<file path="src/rtl/pipeline_stage_regs.sv">
// rtl/pipeline_stage_regs.sv - IF/ID and ID/EX pipeline registers, PC write enable and HALT drain control
// Optional stall statistics outputs freeze_cnt/flush_cnt are built when PIPE_STALL_STATS_EN is defined.
module pipeline_stage_regs #(
    parameter int WORD_W    = 32,
    parameter int CTRL_W    = 16,
    parameter int DRAIN_CYC = 3
) (
    input  logic              CLK,
    input  logic              nRST,
    input  logic              ihit,
    input  logic              dmem_pend,
    input  logic              freeze,
    input  logic              flush,
    input  logic              halt_dec,
    input  logic [WORD_W-1:0] if_instr,
    input  logic [WORD_W-1:0] if_npc,
    input  logic [CTRL_W-1:0] id_ctrl,
    input  logic [WORD_W-1:0] id_rdat1,
    input  logic [WORD_W-1:0] id_rdat2,
    output logic              pc_en,
    output logic [WORD_W-1:0] ifid_instr,
    output logic [WORD_W-1:0] ifid_npc,
    output logic [WORD_W-1:0] idex_instr,
    output logic [WORD_W-1:0] idex_npc,
    output logic [WORD_W-1:0] idex_rdat1,
    output logic [WORD_W-1:0] idex_rdat2,
    output logic [CTRL_W-1:0] idex_ctrl,
    output logic              idex_valid,
`ifdef PIPE_STALL_STATS_EN
    output logic              halted,
    output logic [31:0]       freeze_cnt,
    output logic [31:0]       flush_cnt
`else
    output logic              halted
`endif
);

    localparam int CNT_W = (DRAIN_CYC < 1) ? 1 : $clog2(DRAIN_CYC + 1);
    localparam logic [CNT_W-1:0] DRAIN_LD = CNT_W'(DRAIN_CYC);

    localparam logic [1:0] ST_RUN    = 2'd0;
    localparam logic [1:0] ST_DRAIN  = 2'd1;
    localparam logic [1:0] ST_HALTED = 2'd2;

    localparam logic [1:0] IF_HOLD = 2'd0;
    localparam logic [1:0] IF_LOAD = 2'd1;
    localparam logic [1:0] IF_NOP  = 2'd2;

    localparam logic [1:0] EX_HOLD   = 2'd0;
    localparam logic [1:0] EX_LOAD   = 2'd1;
    localparam logic [1:0] EX_BUBBLE = 2'd2;

    logic [1:0]       state;
    logic [1:0]       state_nx;
    logic [CNT_W-1:0] drain_cnt;
    logic [CNT_W-1:0] drain_cnt_nx;
    logic [1:0]       ifid_op;
    logic [1:0]       idex_op;

    logic run_st;
    logic drain_st;
    logic halted_st;
    logic halt_take;
    logic drain_done;

    assign run_st    = (state == ST_RUN);
    assign drain_st  = (state == ST_DRAIN);
    assign halted_st = (state == ST_HALTED);

    assign halt_take  = run_st && halt_dec && !flush && !freeze && !dmem_pend;
    assign drain_done = drain_st && !dmem_pend && !flush && (drain_cnt == '0);

    assign pc_en  = run_st && ihit && !dmem_pend && (!freeze || flush);
    assign halted = halted_st;

    // A flush during DRAIN means the HALT was on the wrong path, so fetch resumes.
    always_comb begin
        state_nx     = state;
        drain_cnt_nx = drain_cnt;
        if (!dmem_pend) begin
            case (state)
                ST_RUN: begin
                    if (halt_take) begin
                        state_nx     = ST_DRAIN;
                        drain_cnt_nx = DRAIN_LD;
                    end
                end
                ST_DRAIN: begin
                    if (flush) begin
                        state_nx     = ST_RUN;
                        drain_cnt_nx = '0;
                    end else if (drain_cnt == '0) begin
                        state_nx = ST_HALTED;
                    end else begin
                        drain_cnt_nx = drain_cnt - CNT_W'(1);
                    end
                end
                default: begin
                    state_nx     = ST_HALTED;
                    drain_cnt_nx = '0;
                end
            endcase
        end
    end

    // The younger fetch behind a HALT is discarded so nothing after HALT reaches EX.
    always_comb begin
        ifid_op = IF_HOLD;
        idex_op = EX_HOLD;
        if (dmem_pend) begin
            ifid_op = IF_HOLD;
            idex_op = EX_HOLD;
        end else if (flush || halted_st || drain_done) begin
            ifid_op = IF_NOP;
            idex_op = EX_BUBBLE;
        end else if (freeze) begin
            ifid_op = drain_st ? IF_NOP : IF_HOLD;
            idex_op = EX_BUBBLE;
        end else begin
            idex_op = EX_LOAD;
            ifid_op = (run_st && ihit && !halt_take) ? IF_LOAD : IF_NOP;
        end
    end

    always_ff @(posedge CLK or negedge nRST) begin
        if (!nRST) begin
            state     <= ST_RUN;
            drain_cnt <= '0;
        end else begin
            state     <= state_nx;
            drain_cnt <= drain_cnt_nx;
        end
    end

    always_ff @(posedge CLK or negedge nRST) begin
        if (!nRST) begin
            ifid_instr <= '0;
            ifid_npc   <= '0;
        end else begin
            case (ifid_op)
                IF_LOAD: begin
                    ifid_instr <= if_instr;
                    ifid_npc   <= if_npc;
                end
                IF_NOP: begin
                    ifid_instr <= '0;
                    ifid_npc   <= '0;
                end
                default: begin
                    ifid_instr <= ifid_instr;
                    ifid_npc   <= ifid_npc;
                end
            endcase
        end
    end

    always_ff @(posedge CLK or negedge nRST) begin
        if (!nRST) begin
            idex_instr <= '0;
            idex_npc   <= '0;
            idex_rdat1 <= '0;
            idex_rdat2 <= '0;
            idex_ctrl  <= '0;
            idex_valid <= 1'b0;
        end else begin
            case (idex_op)
                EX_LOAD: begin
                    idex_instr <= ifid_instr;
                    idex_npc   <= ifid_npc;
                    idex_rdat1 <= id_rdat1;
                    idex_rdat2 <= id_rdat2;
                    idex_ctrl  <= id_ctrl;
                    idex_valid <= (ifid_instr != '0);
                end
                EX_BUBBLE: begin
                    idex_instr <= '0;
                    idex_npc   <= '0;
                    idex_rdat1 <= '0;
                    idex_rdat2 <= '0;
                    idex_ctrl  <= '0;
                    idex_valid <= 1'b0;
                end
                default: begin
                    idex_instr <= idex_instr;
                    idex_npc   <= idex_npc;
                    idex_rdat1 <= idex_rdat1;
                    idex_rdat2 <= idex_rdat2;
                    idex_ctrl  <= idex_ctrl;
                    idex_valid <= idex_valid;
                end
            endcase
        end
    end

`ifdef PIPE_STALL_STATS_EN
    // Both counters saturate rather than wrap.
    always_ff @(posedge CLK or negedge nRST) begin
        if (!nRST) begin
            freeze_cnt <= '0;
            flush_cnt  <= '0;
        end else begin
            if (freeze && !flush && !dmem_pend && (freeze_cnt != '1)) begin
                freeze_cnt <= freeze_cnt + 32'd1;
            end
            if (flush && !dmem_pend && (flush_cnt != '1)) begin
                flush_cnt <= flush_cnt + 32'd1;
            end
        end
    end
`endif

endmodule

</file>
<file path="config.mk">
export PLATFORM = asap7
export DESIGN_NAME = pipeline_stage_regs
export DESIGN_NICKNAME = d
export VERILOG_FILES = /design/src/rtl/pipeline_stage_regs.sv
export SDC_FILE = /design/constraint.sdc
export NUM_CORES = 1
export LEC_CHECK = 0
export ABC_AREA = 0
export BUFFER_PORTS_ARGS = -buffer_cell BUFx2_ASAP7_75t_R
export CAP_MARGIN = 30
export CORE_UTILIZATION = 45
export CORNER = TC
export CTS_BUF_LIST = BUFx4_ASAP7_75t_R BUFx8_ASAP7_75t_R
export CTS_CLUSTER_SIZE = 10
export DETAILED_ROUTE_END_ITERATION = 8
export PLACE_DENSITY = 0.7
export SYNTH_ARGS = -nofsm -noshare
export SYNTH_HDL_FRONTEND = slang
export SYNTH_SLANG_ARGS = --single-unit
export TNS_END_PERCENT = 5
</file>
<file path="constraint.sdc">
# times in ps, capacitances in fF
create_clock -name CLK -period 280 [get_ports CLK]
set_clock_uncertainty 10 [all_clocks]
set_input_delay 14 -clock CLK [delete_from_list [all_inputs] [get_ports CLK]]
set_output_delay 14 -clock CLK [all_outputs]
set_load 5 [all_outputs]
</file>
==> results of run 1 <==
## synth_stat cells
master,n
BUFx2,52
AND3x1,2
DFFASRHQNx1,213
OAI22x1,2
OA211x2,3
AND3x2,1
OR4x1,66
AND5x2,1
OA221x2,64
BUFx4f,7
BUFx6f,11
OAI21x1,2
AND4x1,5
INVx1,215
AND2x2,1
OA21x2,3
AND5x1,4
INVx2,1
NAND2x1,5
BUFx3,23
OR3x1,1
AO32x1,146
NOR3x2,1
AO21x1,2
TIEHIx1,1
OR2x2,1
NOR2x1,1
AO211x2,1
## power groups by stage
stage / Sequential, mW / Clock (mW) / Combinational, mW
4_1_cts: 0.484 / 0.725 / 0.169
3_3_place_gp: 0.496 / 0 / 0.0970
5_1_grt: 0.483 / 0.758 / 0.278
2_1_floorplan: 0.496 / 0 / 0.0392
3_5_place_dp: 0.496 / 0 / 0.0969
6_report: 0.484 / 0.733 / 0.269
## registers in the layout (all words and copies together) (netlist names)
register and flops:
idex_instr 32, ifid_npc 32, idex_rdat2 32, idex_ctrl 16
drain_cnt 2, idex_npc 32, idex_rdat1 32, state 2
idex_valid 1, ifid_instr 32
## kinds of logic (layout without fill, tap and decap cells)
group | Yosys count | in the layout | share of synthesized area
flip-flops | 213 | 213 | 0.571
AND/OR/NAND/NOR | 89 | 89 | 0.0662
other | 1 | 213 | 0.000309
AO/OA/AOI/OAI | 223 | 223 | 0.237
buffers and inverters | 309 | 1332 | 0.125
## layout by cell type (no fill, tap or decap), types with 5 or more instances in the layout
cell	instances
INVx1	214
TIEHIx1	213
BUFx8	28
AO32x1	146
NAND2x1	5
AND4x1	5
OR4x1	65
BUFx4	17
BUFx6f	12
DFFASRHQNx1	213
BUFx2	1030
OA221x2	64
BUFx3	21
## worst paths after layout
check | start | endpoint | slack, ps | cells after the start
max | state[1] | idex_npc[24] | -14 | 5
min | freeze | drain_cnt[0] | -4 | 6
max reg2reg | state[1] | idex_npc[24] | -14 | 5
min reg2reg | idex_valid | idex_valid | 48 | 1
max in group asynchronous | nRST | ifid_instr[27] | 154 | 7
min in group asynchronous | nRST | ifid_npc[29] | 5 | 6
## cell type report
cell class	count	share of cell area
Clock buffer	42	0.0265
Timing Repair Buffer	1074	0.347
Inverter	216	0.0406
Multi-Input combinational cell	312	0.184
Tie cell	213	0.0399
Tap cell	130	0.0162
Sequential cell	213	0.346
## stage by stage
step | setup TNS [ps] | hold WS [ps] | utilization
floorplan | 0 | -17.2 | -
global placement | 0 | 19.7 | 0.570
detailed placement | 0 | 18.9 | 0.570
CTS | 0 | -41.8 | 0.663
global route | -1005 | -7.20 | 0.753
finish | -275 | -4.30 | 0.753
## worst min-delay path: stages
cell,delay [ps]
BUFx2,19
NOR2x1,12
AO32x1,23
BUFx2,24
OAI22x1,10
BUFx2,18
## what timing repair did
item | 4_1_cts | 5_1_grt
setup buffers | 1 | 4
pin swaps | 1 | 6
endpoints found under the hold margin | 338 | 146
gates cloned | 0 | 1
hold buffers | 306 | 368
setup endpoints to repair | 13 | 90
## layer usage
layer  vias to the layer above  wire length [µm]
M4                         333               850
M7                           -                 0
M3                        1777              2700
M1                        5246                 -
M2                        7961              1390
M5                           2               321
M6                           0                 1
==> metrics, run 1 <==
Detail Route Antenna Nets=0; initial DRC count=526; placed inst area=177 µm²; multi-input logic area=42.9 µm²; leak pwr=188 nW; Largest delay share family, worst path=compound AO/OA/AOI/OAI gates; share of post-route cells with drive strength above 1=0.577; H-tree Lvls=1; required time worst endpoint=~360 ps; Tmin final=294 ps; Final nets=2207; Max stage delay cell, worst path=DFFASRHQNx1; post-route clock period utilization=1.05; fmax=about 3400 MHz; Power Total=1.49 mW; Max-Cap Viols=0; Fin Hold WS=-4.30 ps; final hold violations=2; sequential power share=0.326; Starting Density=0.456; Yosys top cell by area=DFFASRHQNx1; full die area=389 µm²; worst-path cell chain=BUFx3 > BUFx3 > OA211x2 > BUFx10 > AO32x1; DR pass1 iterations=4; dpl hpwl=2670 µm; failing checks=hold timing, setup timing; nature of the critical path startpoint=register; Ys Warns=1; DRC=0; Synth Cell Area=141 µm²; VDD IR max=0.00306 V; final setup margin=-14.3 ps; Slew headroom=0.178; Avg Cell Area, Syn=0.169 µm²; Clock power frac=0.493; Synth cell types=28; Skew-Pair Late Insertion Delay=101 ps; WL/cell=2.39 µm; Worst Setup End Kind=register; total grt overflow=0; fin. max-slew vios=0; Finished Layout Cells=2200; Vias/cell=6.96; Int Pwr=1.05 mW; top cells by area, synth=DFFASRHQNx1, AO32x1, OA221x2; clk slew on worst S/H paths=16 ps; clock sinks=213; placeable core area=310 µm²; via count=15319; Seq cells post-synth=213; routability cong.=a little under 0.6; worst hold path class=in2reg; CTS tree=done; Die Y=between 15 and 20 µm; largest net degree at the start of global routing=between 90 and 100; CP max stage delay=63 ps; CTS buffer count=26; vias in the first global route=11964; # rows=65; M3 Use GR=0.254; crit-path max FO=75; first-pass GRT wire length=6270 µm; area delta synth->final=65.1%; share of total power in combinational logic=0.181; diodes inserted=0; total track usage=0.124; Post-Synthesis Cells=about 840; Fill cells=approximately 1200; die width=19.7 µm; switching power=0.438 mW; Reg area=80.7 µm²; I/O pins=362; Most Crowded Layer GR=M2; unrepaired setup endpoints after global routing=yes; Port-buffer cells=361; Setup Viol. Count Final=28; cell mode on critical path=BUFx3; Clock Tree Root=BUFx4; post-route cell area=233 µm²; dpl cells=1477; Switching Share=0.295; crit path kind=reg2reg; power density over cell area=6370 mW/mm²; Bufs and invs on worst path=3; top-area cell type share of the netlist area=0.571; M2 GRT Util=0.265; status=complete, but fails checks; post-synthesis sequential area ratio=0.571; CTS Buffer Depth=3; worst slack at placement=1.88 ps; drt total wl=5270 µm; CP arrival=374 ps; slew of the pin with the lowest slew margin=around 260 ps; M4 usage=0.0558
Note: power is estimated with default switching activity, not from simulation.
==> run 2, diff against run 1 <==
==> constraint.sdc (replaced) <==
# times in ps, capacitances in fF
create_clock -name CLK -period 280 [get_ports CLK]
set_clock_uncertainty 10 [all_clocks]
set_input_delay 70 -clock CLK [delete_from_list [all_inputs] [get_ports CLK]]
set_output_delay 70 -clock CLK [all_outputs]
set_load 5 [all_outputs]
==> metrics, run 2 (synthesis results as in run 1) <==
status=complete, but fails checks (unchanged); failing checks=setup timing (was hold timing, setup timing); initial DRC count=444 (was 526); CTS buffer count=26 (unchanged); nature of the critical path startpoint=register (unchanged); most frequent cells in the layout=BUFx2, DFFASRHQNx1, TIEHIx1, BUFx3, INVx1 (was BUFx2, INVx1, DFFASRHQNx1, TIEHIx1, AO32x1); share of post-route cells with drive strength above 1=0.485 (was 0.577); dpl hpwl=2660 µm (was 2670 µm); CP max stage delay=71 ps (was 63 ps); FF-to-FF setup slack=-40 ps (was -14 ps); commonest non-fill, non-tap cell in the layout=BUFx2 (unchanged); crit path kind=reg2out (was reg2reg); final setup margin=-55.9 ps (was -14.3 ps); largest net degree at the start of global routing=101 (was 94); Largest delay share family, worst path=flip-flops (was compound AO/OA/AOI/OAI gates); Vias/cell=7.24 (was 6.96); routability cong.=0.583 (was 0.579); crit path launch=state[0] (was state[1]); clk slew on worst S/H paths=15 ps (was 16 ps); Fill cells=1403 (was 1156); CP Capture Point=pc_en (was idex_npc[24]); WL M2=1240 µm (was 1390 µm); Starting Density=0.456 (unchanged); Detail Route Antenna Nets=0 (unchanged); Die Y=19.7 µm (unchanged); setup TNS=-3063 ps (was -275 ps); dpl cells=1486 (was 1477); reg2reg end=idex_npc[24] (unchanged); final hold violations=0 (was 2); Crit path depth=3 (was 5); # rows=65 (unchanged); unrepaired setup endpoints after global routing=yes (unchanged); CTS tree=done (unchanged); WL/cell=2.40 µm (was 2.39 µm); via count=12370 (was 15319); Setup Viol. Count Final=198 (was 28); slew of the pin with the lowest slew margin=209 ps (was 263 ps); Finished Layout Cells=1708 (was 2200); placeable core area=310 µm² (unchanged); post-route clock period utilization=1.20 (was 1.05); crit-path max FO=4 (was 75); full die area=389 µm² (unchanged); length of routed M4 wiring=664 µm (was 850 µm); Tmin final=336 ps (was 294 ps); drt total wl=4090 µm (was 5270 µm); Clock Tree Root=BUFx4 (unchanged); DR pass1 iterations=4 (unchanged); placed inst area=178 µm² (was 177 µm²); Port-buffer cells=361 (unchanged); VDD IR max=0.00364 V (was 0.00306 V); DRC=0 (unchanged); total grt overflow=0 (unchanged); Util after Layout=0.666 (was 0.753); diodes inserted=0 (unchanged); worst r2r src=state[1] (unchanged); Worst Setup End Kind=output pin (was register); Max stage delay cell, worst path=DFFASRHQNx1 (unchanged); Power Total=1.35 mW (was 1.49 mW); first-pass GRT wire length=6010 µm (was 6270 µm); clock sinks=213 (unchanged); fin. max-slew vios=0 (unchanged); area delta synth->final=45.9% (was 65.1%); worst hold path class=in2reg (unchanged); required time worst endpoint=200 ps (was 360 ps); Max-Cap Viols=0 (unchanged); CP arrival=256 ps (was 374 ps); H-tree Lvls=1 (unchanged); Slew headroom=0.347 (was 0.178); vias in the first global route=11135 (was 11964); worst-path cell chain=AND3x2 > OA211x2 > BUFx6f (was BUFx3 > BUFx3 > OA211x2 > BUFx10 > AO32x1); hold depth=3 (was 6); wire length on M3=1970 µm (was 2700 µm); post-route cell area=206 µm² (was 233 µm²); leak pwr=189 nW (was 188 nW); fmax=2980 MHz (was 3400 MHz); Final nets=1718 (was 2207); Bufs and invs on worst path=1 (was 3); die width=19.7 µm (unchanged); Skew-Pair Late Insertion Delay=98 ps (was 101 ps); total track usage=0.119 (was 0.124); power density over cell area=6520 mW/mm² (was 6370 mW/mm²); I/O pins=362 (unchanged); worst-case reg-to-reg path depth=7 (was 5); CTS Buffer Depth=3 (unchanged)
## run 2: cell types whose count changed in the layout (fill, tap and decap cells not counted), moves of 3 or more
cell	delta
BUFx3	+149
BUFx4	-6
INVx2	+63
BUFx2	-713
BUFx10	+3
INVx1	-64
BUFx6f	+75
## run 2: layout make-up
| cell class | count | area [µm²] | share of cell area |
|---|---|---|---|
| timing repair buffer | 585 | 53.0 | 0.257 |
| tie | 213 | 9.32 | 0.0452 |
| sequential | 213 | 80.7 | 0.391 |
| tap | 130 | 3.79 | 0.0184 |
| inverter | 216 | 10.4 | 0.0505 |
| multi-input combinational | 312 | 43.0 | 0.208 |
| clock buffer | 39 | 6.09 | 0.0295 |
## run 2: layer usage
layer,vias to the layer above,track usage
M3,1256,0.236
M2,6580,0.258
M5,2,0.0361
M1,4265,-
M6,0,0
M4,267,0.0578
M7,-,0
## run 2: how the worst min path moves through the flow
stage | slack, ps | to | start
after detailed placement | 50 | idex_valid | idex_valid
after CTS | 0.006 | idex_rdat2[1] | id_rdat2[1]
after global placement | 48 | idex_valid | idex_valid
after global routing | -1 | idex_ctrl[3] | id_ctrl[3]
final | 5 | ifid_npc[8] | if_npc[8]
after floorplan | 39 | drain_cnt[0] | nRST
## run 2: power breakdown
part / switching [mW] / internal (mW)
registers: 0.00000000000000000997 / 0.484
clock network: 0.307 / 0.410
logic: 0.0791 / 0.0643
## run 2: stage by stage
step                setup WS (ps)  hold WS, ps
CTS                         -60.5      0.00622
finish                      -55.9         5.06
global placement            -10.1         47.7
global route                -65.3        -1.42
floorplan                    5.30         38.8
detailed placement          -10.4         49.9
## run 2: repair_timing
action                                  4_1_cts  5_1_grt
endpoints found under the setup margin      177      375
cloned                                        0        0
resized for setup                           324       99
hold buffers                                129       40
setup buffers                                11        3
pin swaps                                     9       18
endpoints found under the hold margin       114       40
## run 2: worst reg2reg max path, stage by stage, from the launching register on
cell,delay (ps)
DFFASRHQNx1,59
BUFx3,24
INVx3,9
BUFx6f,17
BUFx6f,17
OR4x1,42
BUFx12,37
AO32x1,93
==> run 3, diff against run 2 <==
--- a/config.mk
+++ b/config.mk
@@ -14,6 +14,7 @@
 export CTS_CLUSTER_SIZE = 10
 export DETAILED_ROUTE_END_ITERATION = 8
 export PLACE_DENSITY = 0.7
+export RECOVER_POWER = 50
 export SYNTH_ARGS = -nofsm -noshare
 export SYNTH_HDL_FRONTEND = slang
 export SYNTH_SLANG_ARGS = --single-unit
==> metrics, run 3 (synthesis results as in run 1) <==
hold depth=3 (unchanged); Tmin final=336 ps (about the same); final hold violations=0 (unchanged); most frequent cells in the layout=BUFx2, DFFASRHQNx1, TIEHIx1, BUFx3, INVx1 (unchanged); worst r2r src=state[1] (unchanged); Slew headroom=0.355 (was 0.347); Reg area=80.7 µm² (unchanged); total track usage=0.119 (unchanged); post-route clock period utilization=1.20 (about the same); first-pass GRT wire length=6010 µm (unchanged); Skew-Pair Late Insertion Delay=98 ps (about the same); commonest non-fill, non-tap cell in the layout=BUFx2 (unchanged); setup TNS=-3312 ps (was -3063 ps); Int Pwr=0.956 mW (was 0.958 mW); sequential power share=0.361 (was 0.360); total grt overflow=0 (unchanged); CP arrival=256 ps (about the same); clk slew on worst S/H paths=15 ps (about the same); # rows=65 (unchanged); area delta synth->final=45.6% (was 45.9%); slew of the pin with the lowest slew margin=206 ps (was 209 ps); I/O pins=362 (unchanged); Worst Setup End Kind=output pin (unchanged); CTS buffer count=26 (unchanged); worst-case reg-to-reg path depth=7 (unchanged); Power Total=1.34 mW (was 1.35 mW); Port-buffer cells=361 (unchanged); nature of the critical path startpoint=register (unchanged); clock sinks=213 (unchanged); diodes inserted=0 (unchanged); worst hold path class=in2reg (unchanged); multi-input logic area=43.0 µm² (unchanged); Final nets=1718 (unchanged); largest net degree at the start of global routing=101 (unchanged); Setup Viol. Count Final=211 (was 198); Max-Cap Viols=0 (unchanged); FF-to-FF setup slack=-47 ps (was -40 ps); leak pwr=188 nW (was 189 nW); DR pass1 iterations=4 (unchanged); Clock Tree Root=BUFx4 (unchanged); Fill cells=1408 (was 1403); initial DRC count=388 (was 444); failing checks=setup timing (unchanged); fmax=2980 MHz (about the same); final setup margin=-55.8 ps (was -55.9 ps); Clock power frac=0.534 (was 0.533); via count=12378 (was 12370); status=complete, but fails checks (unchanged); CP max stage delay=71 ps (about the same); unrepaired setup endpoints after global routing=yes (unchanged); die width=19.7 µm (unchanged); share of post-route cells with drive strength above 1=0.485 (unchanged); Util after Layout=0.664 (was 0.666); DRC=0 (unchanged); Vias/cell=7.25 (was 7.24); VDD IR max=0.00364 V (about the same); Largest delay share family, worst path=flip-flops (unchanged); routability cong.=0.583 (unchanged); CTS tree=done (unchanged); Detail Route Antenna Nets=0 (unchanged); hold path endpoint=idex_ctrl[3] (was ifid_npc[8]); reg2reg end=idex_ctrl[15] (was idex_npc[24]); worst-path cell chain=AND3x2 > OA211x2 > BUFx6f (unchanged); dpl hpwl=2660 µm (unchanged); required time worst endpoint=200 ps (about the same); H-tree Lvls=1 (unchanged); share of total power in combinational logic=0.105 (was 0.107); full die area=389 µm² (unchanged); Bufs and invs on worst path=1 (unchanged); drt total wl=4090 µm (about the same); Switching Share=0.288 (was 0.287); placeable core area=310 µm² (unchanged); Starting Density=0.456 (unchanged); Die Y=19.7 µm (unchanged); power density over cell area=6520 mW/mm² (about the same); vias in the first global route=11135 (unchanged); CTS Buffer Depth=3 (unchanged); Max stage delay cell, worst path=DFFASRHQNx1 (unchanged); WL/cell=2.39 µm (was 2.40 µm); switching power=0.386 mW (was 0.387 mW); crit path kind=reg2out (unchanged); fin. max-slew vios=0 (unchanged); hold wc startpoint=id_ctrl[3] (was if_npc[8]); crit-path max FO=4 (unchanged)
[run 3: layer usage]
layer,global-route usage,routed length (µm),vias to the layer above
M1,-,-,4265
M2,0.258,1220,6604
M3,0.236,1970,1245
M4,0.0578,681,262
M5,0.0361,217,2
M6,0,0,0
M7,0,0,-
[run 3: per-stage QoR]
step | instance area, µm² | cells | setup WS (ps) | hold WS, ps
6_report | 206 | 1708 | -55.8 | 5.00
3_3_place_gp | 178 | 1486 | -10.1 | 47.7
5_1_grt | 206 | 1708 | -65.3 | -1.42
3_5_place_dp | 178 | 1486 | -10.4 | 49.9
2_1_floorplan | 151 | 1047 | 5.30 | 38.8
4_1_cts | 201 | 1665 | -60.5 | 0.00622
[run 3: worst max-delay path by stage]
stage	from	end	slack (ps)	cells after the start
2_1_floorplan	dmem_pend	ifid_npc[7]	5	7
3_3_place_gp	dmem_pend	ifid_npc[29]	-10	6
3_5_place_dp	dmem_pend	ifid_npc[27]	-10	6
4_1_cts	state[0]	pc_en	-60	3
5_1_grt	state[0]	pc_en	-65	3
6_report	state[0]	pc_en	-56	3
[run 3: what timing repair did]
action / CTS / global route
hold buffers: 129 / 40
endpoints found under the setup margin: 177 / 375
resized for setup: 324 / 99
setup buffers: 11 / 3
hold endpoints to repair: 114 / 40
pin swaps: 9 / 18
[run 3: power groups by stage]
stage / clock network [mW] / registers [mW] / logic, mW
2_1_floorplan: 0 / 0.496 / 0.0392
3_3_place_gp: 0 / 0.496 / 0.0997
3_5_place_dp: 0 / 0.496 / 0.0998
4_1_cts: 0.720 / 0.484 / 0.131
5_1_grt: 0.751 / 0.484 / 0.149
6_report: 0.717 / 0.484 / 0.141
[run 3: worst register-to-register path, stage by stage, from the launching register on]
cell,delay [ps]
DFFASRHQNx1,59
BUFx3,24
INVx3,9
BUFx6f,17
BUFx6f,17
OR4x1,42
BUFx12,37
AO32x1,101
[run 3: cell type report]
class | instances | share of cell area
tap | 130 | 0.0184
sequential | 213 | 0.392
timing repair buffer | 585 | 0.255
multi-input combinational | 312 | 0.209
clock buffer | 39 | 0.0296
inverter | 216 | 0.0506
tie | 213 | 0.0453
